<file path="src/rtl/core_pkg.sv">
// core_pkg: shared hazard-tracker types, encodings and parameter legality checks.
package core_pkg;
    localparam int RA_BIT     = 5;
    localparam int FWD_SEL_RF = 0;
    typedef struct packed {
        logic              valid;
        logic [RA_BIT-1:0] dest;
        logic              is_load;
    } hz_entry_t;
    function automatic bit stages_legal(input int s);
        return s >= 1 && s <= 7;
    endfunction
    function automatic bit srcs_legal(input int n);
        return n >= 1 && n <= 4;
    endfunction
    function automatic bit load_stage_legal(input int l, input int s);
        return l >= 1 && l <= s;
    endfunction
endpackage

</file>
<file path="src/rtl/cmb_fwd_select.sv">
// cmb_fwd_select: per-port youngest-writer search returning forwarding select and load-use hazard.
module cmb_fwd_select
    import core_pkg::*;
#(
    parameter int STAGES     = 3,
    parameter int LOAD_STAGE = 2,
    parameter int SEL_BIT    = 2
) (
    input  hz_entry_t [STAGES:1] i_entry,
    input  logic [RA_BIT-1:0]    i_req,
    output logic [SEL_BIT-1:0]   o_sel,
    output logic                 o_hazard
);
    // Walk oldest to youngest so the smallest matching stage is the last one written.
    always_comb begin
        o_sel    = SEL_BIT'(FWD_SEL_RF);
        o_hazard = 1'b0;
        for (int k = STAGES; k >= 1; k--)
            if (i_req != '0 && i_entry[k].valid && i_entry[k].dest == i_req) begin
                o_sel    = SEL_BIT'(k);
                o_hazard = i_entry[k].is_load && (k < LOAD_STAGE);
            end
    end
endmodule

</file>
<file path="src/rtl/syn_hazard_tracker.sv">
// syn_hazard_tracker: in-flight write scoreboard driving forwarding selects and load-use stall.
module syn_hazard_tracker
    import core_pkg::*;
#(
    parameter int STAGES     = 3,
    parameter int SRCS       = 2,
    parameter int RA_BIT     = core_pkg::RA_BIT,
    parameter int LOAD_STAGE = 2,
    localparam int SEL_BIT   = $clog2(STAGES + 1)
) (
    input  logic                     clk,
    input  logic                     rst,
    input  logic                     en,
    input  logic                     flush,
    input  logic                     id_valid,
    input  logic                     id_w_en,
    input  logic [RA_BIT-1:0]        id_req_w,
    input  logic                     id_is_load,
    input  logic [SRCS*RA_BIT-1:0]   id_req,
    output logic                     stall,
    output logic [SRCS*SEL_BIT-1:0]  fwd_sel,
    output logic [SEL_BIT-1:0]       inflight
);
    if (!stages_legal(STAGES)) begin : g_bad_stages
        $error("STAGES out of range");
    end
    if (!srcs_legal(SRCS)) begin : g_bad_srcs
        $error("SRCS out of range");
    end
    if (!load_stage_legal(LOAD_STAGE, STAGES)) begin : g_bad_load
        $error("LOAD_STAGE out of range");
    end
    if (RA_BIT != core_pkg::RA_BIT) begin : g_bad_ra
        $error("RA_BIT must match the entry type width");
    end
    hz_entry_t [STAGES:1] r_entry;
    hz_entry_t            w_new;
    logic [SRCS-1:0]      w_hazard;
    for (genvar i = 0; i < SRCS; i++) begin : g_port
        cmb_fwd_select #(
            .STAGES    (STAGES),
            .LOAD_STAGE(LOAD_STAGE),
            .SEL_BIT   (SEL_BIT)
        ) u_sel (
            .i_entry (r_entry),
            .i_req   (id_req[i*RA_BIT +: RA_BIT]),
            .o_sel   (fwd_sel[i*SEL_BIT +: SEL_BIT]),
            .o_hazard(w_hazard[i])
        );
    end
    assign stall = id_valid && !flush && |w_hazard;
    // A stalled or flushed slot enters as a bubble while older entries keep moving.
    assign w_new = '{valid:   id_valid && id_w_en && id_req_w != '0 && !stall && !flush,
                     dest:    id_req_w,
                     is_load: id_is_load};
    always_ff @(posedge clk) begin
        if (rst)
            r_entry <= '0;
        else if (en) begin
            for (int k = STAGES; k >= 2; k--)
                r_entry[k] <= r_entry[k-1];
            r_entry[1] <= w_new;
        end
    end
    always_comb begin
        inflight = '0;
        for (int k = 1; k <= STAGES; k++)
            inflight = inflight + SEL_BIT'(r_entry[k].valid);
    end
endmodule

</file>
<file path="config.mk">
export PLATFORM = asap7
export DESIGN_NAME = syn_hazard_tracker
export DESIGN_NICKNAME = d
export VERILOG_FILES = /design/src/rtl/core_pkg.sv /design/src/rtl/cmb_fwd_select.sv /design/src/rtl/syn_hazard_tracker.sv
export SDC_FILE = /design/constraint.sdc
export NUM_CORES = 1
export LEC_CHECK = 0
export ABC_AREA = 1
export BUFFER_PORTS_ARGS = -buffer_cell BUFx2_ASAP7_75t_R
export CORE_MARGIN = 1.2
export CORE_UTILIZATION = 49
export CORNER = BC
export CTS_BUF_LIST = BUFx8_ASAP7_75t_R
export DETAILED_ROUTE_END_ITERATION = 12
export PLACE_DENSITY = 0.78
export SKIP_LAST_GASP = 1
export SYNTH_ARGS = -nofsm -noshare
export SYNTH_HDL_FRONTEND = slang
export SYNTH_SLANG_ARGS = --single-unit
export TNS_END_PERCENT = 50
</file>
<file path="constraint.sdc">
# times in ps, capacitances in fF
create_clock -name clk -period 240 [get_ports clk]
set_input_delay 24 -clock clk [delete_from_list [all_inputs] [get_ports clk]]
set_output_delay 24 -clock clk [all_outputs]
set_load 2 [all_outputs]
</file>
==> results of run 1 <==
==> layer usage <==
| metal | vias up | share of wire, % | wire, um |
|---|---|---|---|
| M6 | 0 | 0 | 0 |
| M4 | 20 | 5.9 | 21 |
| M1 | 550 | - | - |
| M7 | - | 0 | 0 |
| M5 | 0 | 5.3 | 19 |
| M2 | 702 | 41 | 145 |
| M3 | 41 | 48 | 172 |
==> metrics by stage <==
stage	util (%)	total power [mW]
after detailed placement	59.23	0.2384
final	60.69	0.3324
after global routing	60.69	0.3421
after floorplan	-	0.2203
after global placement	59.23	0.2369
after CTS	60.69	0.3344
==> report_power, final <==
group / switching, mW / internal, mW
Combinational: 0.0427 / 0.0533
Clock: 0.0395 / 0.0580
Sequential: 0.0110 / 0.128
==> critical path, delay by kind of cell (launching register included) <==
kind | cells | cell delay [ps]
flip-flops | 1 | 57
AO/OA/AOI/OAI | 2 | 36
AND/OR/NAND/NOR | 3 | 34
buffers and inverters | 2 | 22
==> final cells by class <==
cell class                 count  area [um2]  area share (%)
sequential                    19       5.540           22.88
clock inverter                 1     0.05832          0.2408
tap                           46       1.341           5.539
multi-input combinational    113       14.00           57.80
clock buffer                   3      0.5249           2.167
timing repair buffer          28       2.041           8.429
inverter                      15      0.7144           2.950
==> cells by family after synthesis <==
logic type / synth area share, %
DFF: 26.69
adders and majority gates: 0.9831
xor gates and xnor gates: 20.86
buffers and inverters: 5.899
and+or+nand+nor: 25.00
AOI/OAI and AO/OA: 20.58
==> synthesized netlist by cell type (all sizes together) <==
master,number
OR3,2
XNOR2,19
AND4,2
AND2,4
FA,1
OA211,5
INV,15
AO21,10
NAND2,18
OR4,3
AOI21,13
XOR2,8
OAI21,5
BUF,6
OR5,1
NOR3,1
NAND3,1
OA21,7
NOR2,11
DFFHQN,19
AND3,2
==> path summary, 6_finish.rpt <==
| kind | endpoint | cells after the start |
|---|---|---|
| max | stall | 7 |
| min | r_entry[0]$_SDFFE_PP0P_ | 2 |
| max reg2reg | r_entry[6]$_SDFFE_PP0P_ | 7 |
| min reg2reg | r_entry[16]$_SDFFE_PP0P_ | 1 |
==> flow_summary.json, run 1 <==
{
  "grt_pass1_vias": 1326,
  "syn_area_per_cell_um2": 0.1357,
  "period_minus_slack_ps": 210.8,
  "r2r-start": "r_entry[5]$_SDFFE_PP0P_",
  "power_density_mw_per_mm2": 13730,
  "slew_headroom_pct": 76.90,
  "irDropWorstVdd_mv": 4.303,
  "worst_setup_path_end_kind": "output port",
  "startpoint": "r_entry[5]$_SDFFE_PP0P_",
  "fin_crit_sh_pct": 87.82,
  "r2r_slack_ps": 82,
  "diodes": 0,
  "fill_cells": 209,
  "fin_skew_ps": 0.9790,
  "tns_ps": 0,
  "rsz0062_at_grt": "false",
  "synth_area_leaders": "DFFHQNx1, XNOR2x2, AOI21x1",
  "overflow": 0,
  "m3_usage_pct": 11.49,
  "gp_congestion": 0.5011,
  "cts_sinks": 19,
  "grt_use_m2_pct": 13.58,
  "port_buffers": 28,
  "largest_reg_flops": 19,
  "max_freq_mhz": 4745,
  "viasPerCell": 5.836,
  "clkSlewWorstSetupHoldPaths_ps": 11,
  "drt-pass1-iter-count": 2,
  "cts_setup_buffers": 0,
  "numCtsBuffers": 3,
  "use_m4_pct": 1.460,
  "top_usage_layer": "M2",
  "fin_hold_ws_ps": 4.427,
  "synth_area_um2": 20.76,
  "post-place-ws_ps": 67.06,
  "grtUsageTotal_pct": 5.998,
  "cts_resized": 0,
  "synth_seq_cells": 19,
  "grt_pass1_wl_um": 609,
  "slowest_delay_ps": 57,
  "cts_hold_buf": 0,
  "place_inst": 221,
  "drtIter0Drc": 27,
  "syn_to_final_growth_pct": 16.64,
  "rows": 23,
  "crit_chain": "OAI21x1 > NOR2x2 > NAND2x2 > NOR2x2 > OAI21x1 > INVx1 > BUFx2",
  "die_w_um": 8.909,
  "final.setup.worst_slack_ps": 29.23,
  "routed_wl_um": 358,
  "synth_largest_area_cell": "DFFHQNx1",
  "clk_path_buf_depth": 2,
  "cpMaxStageDelayCell": "DFFHQNx1",
  "grt_max_degree": 25,
  "setup_viol": 0,
  "boundaryPins": 29,
  "mostFrequentLayoutCells": "BUFx2, XNOR2x2, DFFHQNx1",
  "layout_commonest_cell": "BUFx2",
  "routedWlPerCell_um": 1.591,
  "status": "completed",
  "htreeDepth": 1,
  "critPathRequiredTime_ps": 216,
  "hpwl_um": 301.7,
  "fin_area_um2": 24.22,
  "die_area_um2": 79.37,
  "synth_nets": 176,
  "synthCells": 153,
  "maxSlewViolCount": 0,
  "ant_nets": 0,
  "cts_root_buffer": "BUFx8",
  "final_cells": 225,
  "yosys_warnings": 1,
  "clk_latency_ps": 33,
  "largestRegisters": "r_entry: 19 flops",
  "cp.arrival_ps": 187,
  "place_area_um2": 23.63,
  "regMostFlops": "r_entry",
  "worstHoldStart": "id_is_load",
  "hold_path.class": "in -> reg",
  "ys_types": 26,
  "tightest_slew_ps": 73.93,
  "drive_gt1_share_pct": 51.96,
  "die_height_um": 8.909,
  "drv_cap": 0,
  "ys_seq_area_share_pct": 26.69,
  "cts_tree": "done",
  "drc": 0,
  "layout.nets": 203,
  "p_leak_nw": 15.71,
  "hold_violations": 0,
  "core_area_um2": 39.91,
  "route.vias.total": 1313,
  "startpoint_type": "register",
  "start_util_pct": 52.03,
  "path_class": "reg -> out",
  "yosysTopAreaCellShare_pct": 26.69,
  "cp_max_fo": 6
}
No activity file was read; power rests on OpenSTA's default activity.
==> run 2, diff against run 1 <==
--- a/config.mk
+++ b/config.mk
@@ -13,6 +13,7 @@
 export CTS_BUF_LIST = BUFx8_ASAP7_75t_R
 export DETAILED_ROUTE_END_ITERATION = 12
 export PLACE_DENSITY = 0.78
+export SETUP_SLACK_MARGIN = 30.0
 export SKIP_LAST_GASP = 1
 export SYNTH_ARGS = -nofsm -noshare
 export SYNTH_HDL_FRONTEND = slang
==> constraint.sdc (replaced) <==
# times in ps, capacitances in fF
create_clock -name clk -period 245 [get_ports clk]
set_input_delay 24.5 -clock clk [delete_from_list [all_inputs] [get_ports clk]]
set_output_delay 24.5 -clock clk [all_outputs]
set_load 2 [all_outputs]
==> flow_summary.json, run 2 (same netlist as run 1, synthesis figures left out) <==
{
  "cpMaxStageDelayCell": "DFFHQNx1",
  "die_w_um": 8.909,
  "status": "completed",
  "drv_cap": 0,
  "place_inst": 221,
  "r2r-start": "r_entry[4]$_SDFFE_PP0P_",
  "fin_area_um2": 24.23,
  "cts_root_buffer": "BUFx8",
  "worstRegToRegCells": 7,
  "viasPerCell": 5.902,
  "area.sequential_um2": 5.570,
  "slowest_delay_ps": 48,
  "cp_max_fo": 4,
  "maxSlewViolCount": 0,
  "layout_commonest_cell": "BUFx2",
  "die_height_um": 8.909,
  "clk_path_buf_depth": 2,
  "startpoint": "r_entry[11]$_SDFFE_PP0P_",
  "max_freq_mhz": 4828,
  "p_leak_nw": 15.77,
  "period_minus_slack_ps": 207.1,
  "r2r_slack_ps": 91,
  "largestRegisters": "r_entry: 19 flops",
  "die_area_um2": 79.37,
  "gp_congestion": 0.5009,
  "drt-pass1-iter-count": 2,
  "grt_pass1_wl_um": 612,
  "grt_max_degree": 25,
  "start_util_pct": 52.03,
  "numCtsBuffers": 3,
  "path_buf_inv": 2,
  "boundaryPins": 29,
  "rsz0062_at_grt": "false",
  "crit_end": "fwd_sel[2]",
  "hold_violations": 0,
  "p_sw_mw": 0.08890,
  "drc": 0,
  "overflow": 0,
  "startpoint_type": "register",
  "fill_cells": 210,
  "crit_chain": "XOR2x2 > NAND2x1 > OR4x1 > INVx1 > OAI21x1 > BUFx2",
  "grt_pass1_vias": 1340,
  "hpwl_um": 302.6,
  "layout.nets": 203,
  "irDropWorstVdd_mv": 5.887,
  "worst_setup_path_end_kind": "output port",
  "regMostFlops": "r_entry",
  "slew_headroom_pct": 77.27,
  "critPathRequiredTime_ps": 221,
  "route.vias.total": 1328,
  "fin_hold_ws_ps": 5.624,
  "routedWlPerCell_um": 1.591,
  "cts_tree": "done",
  "syn_to_final_growth_pct": 16.71,
  "hold_path.class": "in -> reg",
  "diodes": 0,
  "fin_crit_sh_pct": 84.54,
  "ant_nets": 0,
  "htreeDepth": 1,
  "path_class": "reg -> out",
  "cp.arrival_ps": 183,
  "mostFrequentLayoutCells": "BUFx2, XNOR2x2, DFFHQNx1",
  "p_seq_share_pct": 42.2,
  "clk_latency_ps": 33,
  "switching_share_pct": 27.51,
  "largest_reg_flops": 19,
  "tightest_slew_ps": 72.73,
  "cp.depth": 6,
  "fin_skew_ps": 1.027,
  "cts_hold_buf": 0,
  "drive_gt1_share_pct": 52.51,
  "internal-power_mw": 0.2343,
  "clkSlewWorstSetupHoldPaths_ps": 11,
  "core_area_um2": 39.91,
  "routed_wl_um": 358,
  "cts_sinks": 19,
  "place_area_um2": 23.63,
  "rr_endpoint": "r_entry[6]$_SDFFE_PP0P_",
  "drtIter0Drc": 24,
  "clockPowerShare_pct": 28.7,
  "cts_setup_buffers": 0,
  "port_buffers": 28,
  "p_comb_share_pct": 29.1,
  "power_density_mw_per_mm2": 13340,
  "tns_ps": 0,
  "crit_family": "flip-flops",
  "p_total_mw": 0.3232,
  "multi_input_area_um2": 14.00,
  "setup_viol": 0,
  "rows": 23,
  "final_cells": 225,
  "grtUsageTotal_pct": 5.980
}
## run 2: how the worst min path moves through the flow
stage | start | to | cells after the start | slack (ps)
3_3_place_gp | id_is_load | r_entry[0]$_SDFFE_PP0P_ | 2 | 41
6_report | id_is_load | r_entry[0]$_SDFFE_PP0P_ | 2 | 6
3_5_place_dp | id_is_load | r_entry[0]$_SDFFE_PP0P_ | 2 | 41
4_1_cts | id_is_load | r_entry[0]$_SDFFE_PP0P_ | 2 | 5
2_1_floorplan | rst | r_entry[15]$_SDFFE_PP0P_ | 2 | 29
5_1_grt | id_is_load | r_entry[0]$_SDFFE_PP0P_ | 2 | 4
## run 2: final cells by class
cell class | instances | area share (%)
Tap cell | 46 | 5.535
Sequential cell | 19 | 22.98
Clock buffer | 3 | 2.166
Clock inverter | 1 | 0.1805
Multi-Input combinational cell | 113 | 57.76
Timing Repair Buffer | 28 | 8.424
Inverter | 15 | 2.948
## run 2: metrics by stage
step	setup WS [ps]	util, %
6_report	37.87	60.72
5_1_grt	31.22	60.72
4_1_cts	34.60	60.65
2_1_floorplan	90.96	-
3_5_place_dp	71.41	59.23
3_3_place_gp	71.94	59.23
## run 2: metal layers
metal	GRT usage, %	vias up	wire [um]
M6	0	0	0
M1	-	550	-
M2	13.17	712	141
M4	1.721	18	21
M5	2.064	0	16
M7	0	-	0
M3	12.06	48	178
## run 2: power by group through the flow
| stage | Sequential, mW | Clock, mW | Combinational [mW] |
|---|---|---|---|
| 5_1_grt | 0.137 | 0.0980 | 0.0983 |
| 2_1_floorplan | 0.137 | 0 | 0.0790 |
| 3_3_place_gp | 0.139 | 0 | 0.0931 |
| 6_report | 0.136 | 0.0928 | 0.0941 |
| 3_5_place_dp | 0.139 | 0 | 0.0942 |
| 4_1_cts | 0.136 | 0.0942 | 0.0945 |
## run 2: repair_timing
item / 4_1_cts / 5_1_grt
resized for setup: 0 / 2
endpoints found under the hold margin: 0 / 0
endpoints found under the setup margin: 0 / 3
## run 2: worst register-to-register path: cells and delay by family, from the launching register on
family	cells	stage delay [ps]
AO/OA/AOI/OAI	2	23
AND/OR/NAND/NOR	4	41
flip-flops	1	51
XOR/XNOR	1	29
==> run 3, diff against run 2 <==
--- a/config.mk
+++ b/config.mk
@@ -12,7 +12,7 @@
 export CORNER = BC
 export CTS_BUF_LIST = BUFx8_ASAP7_75t_R
 export DETAILED_ROUTE_END_ITERATION = 12
-export PLACE_DENSITY = 0.78
+export PLACE_DENSITY = 0.8
 export SETUP_SLACK_MARGIN = 30.0
 export SKIP_LAST_GASP = 1
 export SYNTH_ARGS = -nofsm -noshare
==> constraint.sdc (replaced) <==
# times in ps, capacitances in fF
create_clock -name clk -period 180 [get_ports clk]
set_input_delay 18 -clock clk [delete_from_list [all_inputs] [get_ports clk]]
set_output_delay 18 -clock clk [all_outputs]
set_load 2 [all_outputs]
==> flow_summary.json, run 3 (same netlist as run 1, synthesis figures left out) <==
{
  "cp.depth": 7,
  "irDropWorstVdd_mv": 5.927,
  "place_inst": 223,
  "hold_violations": 0,
  "crit_family": "flip-flops",
  "layout.nets": 216,
  "die_w_um": 8.909,
  "cts_root_buffer": "BUFx8",
  "drc": 0,
  "m3_usage_pct": 13.03,
  "cp_max_fo": 6,
  "cts_sinks": 19,
  "maxSlewViolCount": 0,
  "cp.arrival_ps": 182,
  "rr_endpoint": "r_entry[6]$_SDFFE_PP0P_",
  "clkSlewWorstSetupHoldPaths_ps": 11,
  "worstRegToRegCells": 7,
  "top_usage_layer": "M2",
  "slowest_delay_ps": 54,
  "place_area_um2": 23.81,
  "largestRegisters": "r_entry: 19 flops",
  "worst_setup_path_end_kind": "output port",
  "drt-pass1-iter-count": 2,
  "p_total_mw": 0.4563,
  "critPathRequiredTime_ps": 162,
  "startpoint_type": "register",
  "final.setup.worst_slack_ps": -20.14,
  "overflow": 0,
  "regMostFlops": "r_entry",
  "tns_ps": -95.44,
  "clk_latency_ps": 34,
  "diodes": 0,
  "die_height_um": 8.909,
  "crit_chain": "OAI21x1 > NOR2x2 > NAND2x2 > NOR2x2 > OAI21x1 > INVx1 > BUFx2",
  "r2r_slack_ps": 27,
  "fin_hold_ws_ps": 3.793,
  "period_minus_slack_ps": 200.1,
  "route.vias.total": 1456,
  "status": "complete, but fails checks",
  "routedWlPerCell_um": 1.651,
  "fin_crit_sh_pct": 111.2,
  "rows": 23,
  "routed_wl_um": 393,
  "slew_headroom_pct": 78.07,
  "grt_pass1_wl_um": 627,
  "violations": "negative setup slack",
  "start_util_pct": 52.03,
  "fill_cells": 202,
  "port_buffers": 28,
  "hpwl_um": 309.2,
  "mostFrequentLayoutCells": "BUFx2, XNOR2x2, BUFx3",
  "grt_pass1_vias": 1411,
  "rsz0062_at_grt": "true",
  "largest_reg_flops": 19,
  "grt_use_m2_pct": 13.24,
  "cts_tree": "done",
  "startpoint": "r_entry[5]$_SDFFE_PP0P_",
  "final_cells": 238,
  "multi_input_area_um2": 14.00,
  "grt_max_degree": 25,
  "tightest_slew_ps": 70.17,
  "crit_end": "stall",
  "cpMaxStageDelayCell": "DFFHQNx2",
  "p_leak_nw": 17.40,
  "use_m4_pct": 1.877,
  "viasPerCell": 6.118,
  "die_area_um2": 79.37,
  "numCtsBuffers": 3,
  "path_buf_inv": 2,
  "power_density_mw_per_mm2": 17890,
  "clk_path_buf_depth": 2,
  "path_class": "reg -> out",
  "core_area_um2": 39.91,
  "gp_congestion": 0.4878,
  "area.sequential_um2": 5.642,
  "drtIter0Drc": 39,
  "drive_gt1_share_pct": 58.85,
  "hold_path.class": "in -> reg",
  "r2r-start": "r_entry[5]$_SDFFE_PP0P_",
  "boundaryPins": 29,
  "htreeDepth": 1,
  "max_freq_mhz": 4997,
  "ant_nets": 0,
  "grtUsageTotal_pct": 6.253,
  "syn_to_final_growth_pct": 22.82,
  "drv_cap": 0,
  "layout_commonest_cell": "BUFx2",
  "fin_skew_ps": 1.203,
  "fin_area_um2": 25.50,
  "setup_viol": 5
}
## run 3: cell count changes in the layout (fill, tap and decap cells not counted), sizes merged
cell / change
BUF: +13
## run 3: worst min-delay path by stage
stage	start	end	depth (start not counted)
floorplan	rst	r_entry[15]$_SDFFE_PP0P_	2
global placement	id_is_load	r_entry[0]$_SDFFE_PP0P_	2
detailed placement	id_is_load	r_entry[0]$_SDFFE_PP0P_	2
CTS	rst	r_entry[6]$_SDFFE_PP0P_	2
global route	id_req_w[3]	r_entry[4]$_SDFFE_PP0P_	2
finish	rst	r_entry[6]$_SDFFE_PP0P_	2
## run 3: through the flow
step	setup slack, ps	util (%)
after global routing	-25.80	63.90
after detailed placement	11.57	59.66
final	-20.14	63.90
after CTS	-20.67	61.71
after global placement	12.31	59.66
after floorplan	32.46	-
## run 3: routing by layer
metal / routed length, um / vias up / part of all wire [%]
M2: 153 / 806 / 39
M5: 13 / 0 / 3.3
M1: - / 576 / -
M4: 28 / 15 / 7.1
M3: 197 / 59 / 50
M7: 0 / - / 0
M6: 0 / 0 / 0
## run 3: cell type report
class / instances / share of cell area, %
multi-input cells: 113 / 54.89
clock buffers: 3 / 2.058
repair buffers: 41 / 12.64
well taps: 46 / 5.260
clock inverters: 1 / 0.2287
flip-flops and latches: 19 / 22.13
inverters: 15 / 2.802
## run 3: power breakdown
group | total, mW | switching [mW] | internal (mW)
sequential | 0.186 | 0.0138 | 0.172
clock | 0.131 | 0.0534 | 0.0774
combinational | 0.140 | 0.0606 | 0.0792
## run 3: repair_timing
action                                  CTS  global route
setup buffers                             1             9
gates resized for setup                   5             6
pin swaps                                 2             2
hold endpoints to repair                  1             0
endpoints found under the setup margin    7             8
hold buffers                              1             0
